==> config.mk <==
export PLATFORM = ihp-sg13g2
export DESIGN_NAME = uart_rx
export DESIGN_NICKNAME = d
export VERILOG_FILES = /design/src/rtl/uart_rx_pkg.sv /design/src/rtl/uart_sync2.sv /design/src/rtl/uart_rx.sv
export SDC_FILE = /design/constraint.sdc
export NUM_CORES = 1
export LEC_CHECK = 0
export BUFFER_PORTS_ARGS = -buffer_cell sg13g2_buf_1
export CORE_ASPECT_RATIO = 1.4
export CORE_UTILIZATION = 50
export DETAILED_ROUTE_END_ITERATION = 6
export GPL_TIMING_DRIVEN = 0
export PLACE_DENSITY = 0.71
export REMOVE_ABC_BUFFERS = 1
export SLEW_MARGIN = 25
export SYNTH_ARGS = -nofsm -noshare
export SYNTH_HDL_FRONTEND = slang
export SYNTH_HIERARCHICAL = 1
export SYNTH_SLANG_ARGS = --single-unit
==> constraint.sdc <==
create_clock -name clk -period 1.6 [get_ports clk]
set_clock_uncertainty 0.1 [all_clocks]
set_input_delay 0.32 -clock clk [delete_from_list [all_inputs] [get_ports clk]]
set_output_delay 0.32 -clock clk [all_outputs]
set_load 0.03 [all_outputs]
==> src/rtl/uart_rx_pkg.sv <==
`timescale 1ns/1ps
// uart_rx_pkg
//   Shared definitions for the RS-232 receiver (and its transmitter partner):
//   3-bit FSM state encodings, the start/stop line levels, and a 2-of-3
//   majority helper used when UART_RX_MAJORITY_EN is defined.
//   No ports (package).
package uart_rx_pkg;

  typedef enum logic [2:0] {
    IDLE  = 3'd0,
    START = 3'd1,
    DATA  = 3'd2,
    STOP  = 3'd3,
    BREAK = 3'd4
  } uart_state_t;

  localparam logic START_BIT = 1'b0;
  localparam logic STOP_BIT  = 1'b1;

  function automatic logic maj3(input logic a, input logic b, input logic c);
    return (a & b) | (a & c) | (b & c);
  endfunction

endpackage

==> src/rtl/uart_sync2.sv <==
`timescale 1ns/1ps
// uart_sync2
//   Two-flop synchroniser for an asynchronous single-bit input.
//   Both stages reset to RST_VAL so the synchronised value starts at the
//   line's idle level.
// Ports:
//   clk  in  system clock
//   rst  in  asynchronous active-high reset
//   d    in  asynchronous input
//   q    out synchronised output (2 clocks of latency)
module uart_sync2 #(
  parameter logic RST_VAL = 1'b1
) (
  input  logic clk,
  input  logic rst,
  input  logic d,
  output logic q
);

  logic meta;

  always_ff @(posedge clk or posedge rst) begin
    if (rst) begin
      meta <= RST_VAL;
      q    <= RST_VAL;
    end else begin
      meta <= d;
      q    <= meta;
    end
  end

endmodule

==> src/rtl/uart_rx.sv <==
`timescale 1ns/1ps
// uart_rx
//   RS-232 receiver: 8 data bits, LSB first, one stop bit, no parity.
//   Bit timing is generated internally from CLK_FREQ / BAUD; the start bit is
//   confirmed at its centre and each following bit is sampled one bit period
//   later. A low stop bit raises frame_err and parks the FSM in BREAK until
//   the line returns high, so a held-low line cannot retrigger reception.
//   Optional build macro UART_RX_MAJORITY_EN: every sample becomes the 2-of-3
//   majority of the synchronised line around the sample point, decided one
//   clock later than the single-sample build.
// Ports:
//   clk        in   system clock, rising edge
//   rst        in   asynchronous active-high reset
//   rs232_rx   in   asynchronous serial line, idles high
//   rx_data    out  last correctly framed byte, held until the next good frame
//   rx_valid   out  one-cycle strobe, rx_data updated in the same cycle
//   frame_err  out  one-cycle strobe when the stop bit is sampled low
//   rx_busy    out  high whenever the FSM is not in IDLE
// Handshake: rx_valid is a pure strobe with no ready/backpressure; a consumer
//   must capture rx_data in the cycle rx_valid is high (it then holds anyway).
module uart_rx
  import uart_rx_pkg::*;
#(
  parameter int CLK_FREQ     = 50_000_000,
  parameter int BAUD         = 9600,
  parameter int CLKS_PER_BIT = CLK_FREQ / BAUD,
  parameter int HALF_BIT     = CLKS_PER_BIT / 2
) (
  input  logic       clk,
  input  logic       rst,
  input  logic       rs232_rx,
  output logic [7:0] rx_data,
  output logic       rx_valid,
  output logic       frame_err,
  output logic       rx_busy
);

  localparam int CW = $clog2(CLKS_PER_BIT + 1);
  localparam logic [CW-1:0] BIT_LAST = CW'(CLKS_PER_BIT - 1);

  logic            rx_s;
  logic            bit_sample;
  uart_state_t     state;
  logic [CW-1:0]   baud_cnt;
  logic [2:0]      bit_idx;
  logic [7:0]      shift_reg;

  uart_sync2 #(.RST_VAL(1'b1)) u_sync (
    .clk (clk),
    .rst (rst),
    .d   (rs232_rx),
    .q   (rx_s)
  );

`ifdef UART_RX_MAJORITY_EN
  // The start decision moves one clock later so its three samples straddle
  // the half-bit point; every later decision then inherits that one-clock
  // shift without changing the per-bit counter limit.
  localparam logic [CW-1:0] START_LAST = CW'(HALF_BIT);

  logic [1:0] rx_hist;

  always_ff @(posedge clk or posedge rst) begin
    if (rst) rx_hist <= 2'b11;
    else     rx_hist <= {rx_hist[0], rx_s};
  end

  always_comb begin
    bit_sample = maj3(rx_hist[1], rx_hist[0], rx_s);
  end
`else
  localparam logic [CW-1:0] START_LAST = CW'(HALF_BIT - 1);

  always_comb begin
    bit_sample = rx_s;
  end
`endif

  always_ff @(posedge clk or posedge rst) begin
    if (rst) begin
      state     <= IDLE;
      baud_cnt  <= '0;
      bit_idx   <= '0;
      shift_reg <= '0;
      rx_data   <= 8'h00;
      rx_valid  <= 1'b0;
      frame_err <= 1'b0;
      rx_busy   <= 1'b0;
    end else begin
      rx_valid  <= 1'b0;
      frame_err <= 1'b0;
      unique case (state)
        IDLE: begin
          baud_cnt <= '0;
          if (rx_s == START_BIT) begin
            state   <= START;
            rx_busy <= 1'b1;
          end
        end
        START: begin
          if (baud_cnt == START_LAST) begin
            baud_cnt <= '0;
            if (bit_sample == START_BIT) begin
              state   <= DATA;
              bit_idx <= '0;
            end else begin
              // Line was already high again at mid-bit: treat as a glitch.
              state   <= IDLE;
              rx_busy <= 1'b0;
            end
          end else begin
            baud_cnt <= baud_cnt + CW'(1);
          end
        end
        DATA: begin
          if (baud_cnt == BIT_LAST) begin
            baud_cnt  <= '0;
            shift_reg <= {bit_sample, shift_reg[7:1]};
            if (bit_idx == 3'd7) state <= STOP;
            else                 bit_idx <= bit_idx + 3'd1;
          end else begin
            baud_cnt <= baud_cnt + CW'(1);
          end
        end
        STOP: begin
          if (baud_cnt == BIT_LAST) begin
            baud_cnt <= '0;
            if (bit_sample == STOP_BIT) begin
              // Leaving at mid-stop-bit lets a start bit follow immediately.
              rx_data  <= shift_reg;
              rx_valid <= 1'b1;
              state    <= IDLE;
              rx_busy  <= 1'b0;
            end else begin
              frame_err <= 1'b1;
              state     <= BREAK;
            end
          end else begin
            baud_cnt <= baud_cnt + CW'(1);
          end
        end
        BREAK: begin
          baud_cnt <= '0;
          if (rx_s == STOP_BIT) begin
            state   <= IDLE;
            rx_busy <= 1'b0;
          end
        end
        default: begin
          state    <= IDLE;
          baud_cnt <= '0;
          rx_busy  <= 1'b0;
        end
      endcase
    end
  end

endmodule
==> flow_metrics.tcl, run 1 <==
set metrics [dict create \
    outcome "finished clean" \
    maxSlewViolCount 0 \
    critical_path_peak_fanout 8 \
    grt_overflow 0 \
    ant_nets 0 \
    largest_reg_flops 13 \
    ff_latch_area_sq_mm 0.00196 \
    max_freq_mhz 672 \
    area_delta_synth_final_pct 8.12 \
    drc_errors 0 \
    critPathLaunchType "flip-flop" \
    metal2_length_um 2720 \
    yosysSeqAreaShare_pct 58.8 \
    fin_worst_hold_slack_ns 0.0984 \
    clkTransAtPathRegs_ns 0.04 \
    root_buffer "buf_4" \
    ys.warnings.count 4 \
    worst_slew_pin_slew_ns 0.294 \
    synth-main-ff-cell "dfrbpq_1" \
    report.final.hold_viol_count 0 \
    initial_util_pct 51.4 \
    synth_area_per_cell_sq_um 19.5 \
    place_congestion 0.448 \
    boundaryPins 14 \
    grt_pass1_vias 1292 \
    post_synth_num_cell_types 27 \
    timing.critical_path.required_ns 1.60 \
    clock_sink_count 40 \
    viasPerCell 6.32 \
    clock_tree.htree_level_count 3 \
    cts.hold.buffers_added 0 \
    clk_path_buf_depth 2 \
    grt_pass1_wl_um 7750 \
    hp-class "flip-flop to flip-flop" \
    p_total_mw 2.30 \
    placement_rows 25 \
    worst_ep_arrival_time_ns 1.49 \
    finalCritPeriodShare_pct 93.0 \
    drt-initial-drc-count 110 \
    mostFrequentLayoutCells "dfrbpq_1, nor2_1, buf_1, mux2_1, inv_1" \
    pwr_density_cell_mw_per_mm2 638 \
    slew_headroom_pct 88.3 \
    routed-wl-metal3_um 1800 \
    route.top_layer_used "Metal5" \
    utilization_pct 55.5 \
    finalWirelength_um 4660 \
    clk-insertion-delay-late_ns 0.22 \
    well_tap_count 0 \
    dpl.hpwl_um 3610 \
    drv_fanout 0 \
    max-cap-violations 0 \
    largest_net_degree_at_the_start_of_global_routing 9 \
    vias 1258 \
    final_common_cell "dfrbpq_1" \
    postSynthCellCount 171 \
    design.die.area_sq_mm 0.0137 \
    area_of_the_multi_input_gates_sq_mm 0.00127 \
    chipHeight_um 132 \
    portBuffers 13 \
    wl_per_cell_um 23.4 \
    die_x_um 104 \
    cellLeakagePower_nw 192 \
    synth-seq-cells 40 \
    mappedNetlistArea_sq_mm 0.00333 \
    drive_gt1_share_pct 8.04 \
    coreArea_sq_mm 0.00649 \
    critical_path_class "flip-flop to flip-flop" \
    grtUsageTotal_pct 5.21 \
    grt_setup_unrepaired "false" \
    drt_pass1_iterations 4 \
    cts_buffers 9 \
    layout.cells.non_filler 199 \
    setup_violations 0 \
    antenna_found_initial 0 \
    route.metal4.wl_um 121 \
    cts_tree "built" \
    irDropWorstVdd_uv 2820 \
    number_of_antenna_diodes 0 \
    finalWorstPathRequiredPeriod_ns 1.49 \
    finalNetCount 204 \
    placedCellCount 189 \
    worstSetupEndpointType "flip-flop" \
    fillCellCount 366 \
    setup_tns_ns 0 \
]
==> Yosys cell counts, drive strengths merged, types with 3 or more instances <==
master / count / area (sq um)
and2: 5 / 45.4
buf: 3 / 30.8
a22oi: 4 / 43.4
a21oi: 4 / 36.3
nor4: 5 / 54.4
nand3: 6 / 54.4
xnor2: 7 / 102
nor2: 24 / 178
inv: 14 / 81.6
nand2: 7 / 50.8
o21ai: 7 / 63.5
mux2: 17 / 308
dfrbpq: 40 / 1960
nand4: 3 / 32.7
nor2b: 4 / 36.3
xor2: 5 / 72.6
or2: 3 / 27.2
nand2b: 3 / 27.2
==> layer usage <==
layer	vias up	global-route usage, %
Metal5	-	0
Metal4	2	0
Metal2	563	14.2
Metal1	674	-
Metal3	19	7.43
==> cell type report <==
type                            instances  share of cell area (%)
Multi-Input combinational cell        114                    35.2
Sequential cell                        40                    54.4
Clock buffer                            9                    3.63
Timing Repair Buffer                   22                    4.53
Inverter                               14                    2.27
==> where the power goes <==
group | switching [mW] | internal [mW]
combinational | 0.204 | 0.142
sequential | 0.0671 | 1.48
clock | 0.193 | 0.206
total | 0.464 | 1.83
==> stage by stage <==
| step | cell area (sq um) | setup WS (ns) |
|---|---|---|
| finish | 3600 | 0.111 |
| floorplan | 3300 | 0.0145 |
| global route | 3600 | 0.0434 |
| CTS | 3590 | 0.00393 |
| detailed placement | 3450 | -0.0569 |
| global placement | 3390 | -0.232 |
==> cells by family after synthesis <==
| logic type | Yosys count | synth area share [%] |
|---|---|---|
| AND/OR/NAND/NOR | 66 | 17.4 |
| flip-flops | 40 | 58.8 |
| AO/OA/AOI/OAI | 19 | 5.93 |
| multiplexers | 17 | 9.26 |
| buffers and inverters | 17 | 3.38 |
| XOR/XNOR | 12 | 5.23 |
==> critical path, stage by stage, from the launching register on <==
cell and delay, ns:
dfrbpq_1 0.24, nand3_1 0.18, or4_1 0.29, nor2_2 0.11
nand3_1 0.12, buf_2 0.17, mux2_1 0.16
==> path summary, 6_finish.rpt <==
path | from | end | slack, ns | cells after the start
min reg2reg | u_sync/meta | u_sync/q | 0.1 | 0
max in group asynchronous | rst | baud_cnt[12] | 0.66 | 4
min | u_sync/meta | u_sync/q | 0.1 | 0
max | baud_cnt[2] | rx_data[6] | 0.11 | 6
min in group asynchronous | rst | u_sync/q | 0.21 | 2
max reg2reg | baud_cnt[2] | rx_data[6] | 0.11 | 6
==> repair_timing <==
| item | 4_1_cts | 5_1_grt |
|---|---|---|
| setup buffers | 0 | 1 |
| cloned | 0 | 0 |
| pin swaps | 0 | 1 |
| setup endpoints to repair | 14 | 15 |
| resized for setup | 2 | 1 |
Power figures use the tool's default switching activity.
==> inputs of run 2 (changes only) <==
--- a/config.mk
+++ b/config.mk
@@ -7,10 +7,9 @@
 export LEC_CHECK = 0
 export BUFFER_PORTS_ARGS = -buffer_cell sg13g2_buf_1
 export CORE_ASPECT_RATIO = 1.4
-export CORE_UTILIZATION = 50
+export CORE_UTILIZATION = 43
 export DETAILED_ROUTE_END_ITERATION = 6
 export GPL_TIMING_DRIVEN = 0
-export PLACE_DENSITY = 0.71
 export REMOVE_ABC_BUFFERS = 1
 export SLEW_MARGIN = 25
 export SYNTH_ARGS = -nofsm -noshare
==> flow_metrics.tcl, run 2 (synthesis results as in run 1) <==
set metrics [dict create \
    switchingPower_mw 0.494 \
    well_tap_count 0 \
    rrSetupSlack_ns 0.1 \
    timing.critical_path.required_ns 1.61 \
    outcome "finished clean" \
    most_numerous_cell_on_the_critical_path "nand3_1" \
    max-cap-violations 0 \
    worst_slew_pin_slew_ns 0.312 \
    antenna_found_initial 0 \
    slew_headroom_pct 87.6 \
    portBuffers 13 \
    grt_pass1_vias 1304 \
    r2r_start "baud_cnt[2]" \
    postPlaceCellArea_sq_mm 0.00346 \
    utilization_pct 47.9 \
    critical_path_buf_inv_count 1 \
    viasPerCell 6.37 \
    mostFrequentLayoutCells "dfrbpq_1, nor2_1, buf_1, mux2_1, inv_1" \
    grt_pass1_wl_um 8010 \
    place_congestion 0.464 \
    worst_ep_arrival_time_ns 1.51 \
    drive_gt1_share_pct 7.96 \
    drt-initial-drc-count 70 \
    layout.cells.non_filler 201 \
    final_common_cell "dfrbpq_1" \
    cts_buffers 9 \
    hold_path_depth 0 \
    grt_overflow 0 \
    routed-wl-metal3_um 1930 \
    irDropWorstVdd_uv 3350 \
    pwr-share-seq_pct 66.8 \
    coreArea_sq_mm 0.00754 \
    worstSetupEndpointType "flip-flop" \
    maxSlewViolCount 0 \
    clkPwrFrac_pct 17.9 \
    hp-class "flip-flop to flip-flop" \
    critPathMaxStageDelay_ns 0.27 \
    metal2_length_um 2900 \
    chipHeight_um 139 \
    finalCritPeriodShare_pct 94.0 \
    critPathLaunchType "flip-flop" \
    route.metal4.wl_um 124 \
    design.die.area_sq_mm 0.0152 \
    largest_reg_flops 13 \
    clock_sink_count 40 \
    initial_util_pct 44.2 \
    clkTransAtPathRegs_ns 0.04 \
    critical-path-top-delay-family "simple AND/OR/NAND/NOR gates" \
    layout.cell_area.non_filler_sq_mm 0.00362 \
    clk-insertion-delay-late_ns 0.22 \
    drv_fanout 0 \
    netSwitchingFraction_pct 21.2 \
    report.final.hold_viol_count 0 \
    area_delta_synth_final_pct 8.55 \
    placement_rows 27 \
    critical_path_peak_fanout 8 \
    critical_path_cell_with_the_highest_stage_delay "or4_1" \
    drt_pass1_iterations 4 \
    finalNetCount 206 \
    finalWorstSetupSlack_ns 0.0963 \
    clk_path_buf_depth 2 \
    vias 1280 \
    finalWorstPathRequiredPeriod_ns 1.50 \
    max_freq_mhz 665 \
    finalWirelength_um 4950 \
    pwr_density_cell_mw_per_mm2 643 \
    p_comb_share_pct 15.4 \
    cts.hold.buffers_added 0 \
    cellLeakagePower_nw 262 \
    cellInternalPower_mw 1.83 \
    largest_net_degree_at_the_start_of_global_routing 9 \
    drc_errors 0 \
    cts_tree "built" \
    dp_slack_ns -0.0778 \
    number_of_antenna_diodes 0 \
    critical_path_class "flip-flop to flip-flop" \
    die_x_um 109 \
    whs_endpoint "u_sync/q" \
    boundaryPins 14 \
    ant_nets 0 \
    dpl.hpwl_um 3710 \
    grt_setup_unrepaired "false" \
    clock_tree.htree_level_count 3 \
    rr_endpoint "rx_data[2]" \
    setup_violations 0 \
    rr_worst_depth 6 \
    hold_path_startpoint "u_sync/meta" \
    worstPathCellList "nand3_1 -> or4_1 -> nor2_2 -> nand3_1 -> buf_2 -> mux2_1" \
    grtUsageTotal_pct 4.87 \
    placedCellCount 190 \
    root_buffer "buf_4" \
    wl_per_cell_um 24.6 \
    route.top_layer_used "Metal4" \
]
[run 2: layer usage]
metal   up-vias  GRT usage [%]
Metal5        -              0
Metal3       25           6.44
Metal4        0              0
Metal2      579           14.1
Metal1      676              -
[run 2: how the worst max path moves through the flow]
stage	startpoint	to	cells after the start
floorplan	baud_cnt[2]	shift_reg[0]	4
global placement	baud_cnt[2]	shift_reg[2]	4
detailed placement	baud_cnt[2]	shift_reg[6]	5
CTS	baud_cnt[2]	shift_reg[6]	5
global route	baud_cnt[2]	rx_data[1]	6
finish	baud_cnt[2]	rx_data[2]	6
[run 2: worst register-to-register path: cells and delay by family (launching register included)]
kind | cells | stage delay, ns
flip-flops | 1 | 0.25
multiplexers | 1 | 0.15
buffers and inverters | 1 | 0.18
AND/OR/NAND/NOR | 4 | 0.71
[run 2: repair_timing]
item	4_1_cts	5_1_grt
gates resized for setup	2	1
setup endpoints to repair	8	16
pin swaps	0	2
setup buffers	0	2
endpoints found under the hold margin	0	0
[run 2: power by group through the flow]
stage,sequential (mW),combinational [mW],clock (mW)
after detailed placement,1.57,0.350,0
after CTS,1.55,0.357,0.429
after global routing,1.56,0.391,0.463
after floorplan,1.56,0.262,0
after global placement,1.57,0.332,0
final,1.55,0.357,0.416
[run 2: cell type report]
| class | count | area [sq um] |
|---|---|---|
| fill | 430 | 3930 |
| sequential | 40 | 1960 |
| multi-input combinational | 114 | 1270 |
| timing repair buffer | 24 | 178 |
| clock buffer | 9 | 131 |
| inverter | 14 | 81.6 |
[run 2: through the flow]
step	hold WS [ns]	TNS (ns)	total power, mW
after floorplan	0.0836	0	1.82
after global placement	0.0865	-2.98	1.90
after detailed placement	0.0905	-0.534	1.92
after CTS	0.0953	0	2.34
after global routing	0.0770	0	2.42
final	0.100	0	2.33
==> inputs of run 3 (changes only) <==
--- a/config.mk
+++ b/config.mk
@@ -6,10 +6,13 @@
 export NUM_CORES = 1
 export LEC_CHECK = 0
 export BUFFER_PORTS_ARGS = -buffer_cell sg13g2_buf_1
+export CELL_PAD_IN_SITES_DETAIL_PLACEMENT = 1
+export CELL_PAD_IN_SITES_GLOBAL_PLACEMENT = 2
 export CORE_ASPECT_RATIO = 1.4
-export CORE_UTILIZATION = 43
+export CORE_UTILIZATION = 41
 export DETAILED_ROUTE_END_ITERATION = 6
 export GPL_TIMING_DRIVEN = 0
+export PLACE_DENSITY_LB_ADDON = 0.1
 export REMOVE_ABC_BUFFERS = 1
 export SLEW_MARGIN = 25
 export SYNTH_ARGS = -nofsm -noshare
==> flow_metrics.tcl, run 3 (synthesis results as in run 1) <==
set metrics [dict create \
    coreArea_sq_mm 0.00774 \
    critical-path-top-delay-family "simple AND/OR/NAND/NOR gates" \
    maxSlewViolCount 0 \
    chipHeight_um 142 \
    initial_util_pct 43.0 \
    clock_sink_count 40 \
    rr_worst_depth 6 \
    cts_tree "built" \
    report.final.hold_viol_count 0 \
    viasPerCell 6.21 \
    max_freq_mhz 687 \
    portBuffers 13 \
    critical_path_cell_with_the_highest_stage_delay "or4_1" \
    slew_headroom_pct 88.7 \
    drt-initial-drc-count 59 \
    root_buffer "buf_4" \
    clkTransAtPathRegs_ns 0.04 \
    vias 1249 \
    largest_reg_flops 13 \
    p_total_mw 2.32 \
    timing.critical_path.required_ns 1.59 \
    clk_path_buf_depth 2 \
    critical_path_class "flip-flop to flip-flop" \
    area_delta_synth_final_pct 8.77 \
    grt_pass1_vias 1423 \
    worst_ep_arrival_time_ns 1.45 \
    drive_gt1_share_pct 8.96 \
    placement_rows 27 \
    pwr_density_cell_mw_per_mm2 641 \
    number_of_antenna_diodes 0 \
    clk-insertion-delay-late_ns 0.23 \
    critPathLaunchType "flip-flop" \
    well_tap_count 0 \
    grt_overflow 0 \
    cts_buffers 9 \
    worstSetupEndpointType "flip-flop" \
    max-cap-violations 0 \
    final_common_cell "dfrbpq_1" \
    critical_path_peak_fanout 8 \
    largest_net_degree_at_the_start_of_global_routing 9 \
    place_congestion 0.436 \
    finalWorstPathRequiredPeriod_ns 1.46 \
    rrSetupSlack_ns 0.14 \
    setup_violations 0 \
    critPathMaxStageDelay_ns 0.29 \
    drc_errors 0 \
    irDropWorstVdd_uv 2320 \
    design.die.area_sq_mm 0.0157 \
    boundaryPins 14 \
    grt_pass1_wl_um 8800 \
    dp_slack_ns -0.0996 \
    mostFrequentLayoutCells "dfrbpq_1, nor2_1, buf_1, mux2_1, inv_1" \
    wl_per_cell_um 26.2 \
    finalWirelength_um 5270 \
    clock_tree.htree_level_count 3 \
    die_x_um 111 \
    finalCritPeriodShare_pct 91.0 \
    outcome "finished clean" \
    hp-class "flip-flop to flip-flop" \
    worst_slew_pin_slew_ns 0.283 \
    crit_start "baud_cnt[2]" \
    dpl.hpwl_um 4080 \
    cellLeakagePower_nw 255 \
    grtUsageTotal_pct 5.32 \
    cts.hold.buffers_added 0 \
    endpoint "bit_idx[1]" \
    r2r_start "baud_cnt[2]" \
    grt_setup_unrepaired "false" \
    finalWorstSetupSlack_ns 0.144 \
    drt_pass1_iterations 3 \
    antenna_found_initial 0 \
    worstPathCellList "nand3_1 -> or4_1 -> nor3_2 -> buf_2 -> a22oi_1 -> o21ai_1" \
    ant_nets 0 \
    finalNetCount 206 \
    critical_path_buf_inv_count 1 \
    drv_fanout 0 \
    rr_endpoint "bit_idx[1]" \
    worstSetupPathDepth 6 \
]
## run 3: cell count changes in the layout (fill, tap and decap cells not counted)
cell,previous run,this run
nand2_2,0,1
nor2b_1,4,3
nor2b_2,0,1
nand2_1,7,6
## run 3: power by group
group	internal, mW	switching [mW]	total [mW]
Clock	0.206	0.203	0.409
Sequential	1.48	0.0685	1.55
Combinational	0.147	0.215	0.362
Total	1.84	0.487	2.32
## run 3: metrics by stage
step	TNS (ns)	utilization, %	hold slack (ns)	instance area, sq um	std cells
2_1_floorplan	0	-	0.0836	3300	168
3_3_place_gp	-3.82	43.9	0.0895	3390	181
3_5_place_dp	-0.789	44.6	0.0854	3450	189
4_1_cts	0	46.4	0.0910	3590	198
5_1_grt	0	46.8	0.0814	3620	201
6_report	0	46.8	0.100	3620	201
## run 3: worst min-delay path by stage
stage / from / end / slack, ns / cells after the start
floorplan: u_sync/meta / u_sync/q / 0.08 / 0
global placement: u_sync/meta / u_sync/q / 0.09 / 0
detailed placement: u_sync/meta / u_sync/q / 0.09 / 0
CTS: rs232_rx / u_sync/meta / 0.09 / 2
global route: rs232_rx / u_sync/meta / 0.08 / 2
finish: u_sync/meta / u_sync/q / 0.10 / 0
## run 3: worst register-to-register path: stages, from the launching register on
cell and delay, ns:
dfrbpq_1 0.24, nand3_1 0.14, or4_1 0.29, nor3_2 0.19, buf_2 0.20, a22oi_1 0.11, o21ai_1 0.06
## run 3: timing repair
item,in CTS,in global routing
setup buffers,0,3
gates resized for setup,3,2
pin swaps,0,2
endpoints found under the setup margin,15,15
## run 3: layout make-up
| class | instances | area [sq um] |
|---|---|---|
| clock buffer | 9 | 131 |
| fill | 517 | 4120 |
| inverter | 14 | 81.6 |
| timing repair buffer | 24 | 178 |
| multi-input combinational | 114 | 1270 |
| sequential | 40 | 1960 |
## run 3: metal layers
layer | vias up | GRT usage, % | wire length, um
Metal2 | 566 | 15.2 | 3170
Metal5 | - | 0 | 0
Metal4 | 0 | 0 | 73
Metal3 | 6 | 7.17 | 2020
Metal1 | 677 | - | -
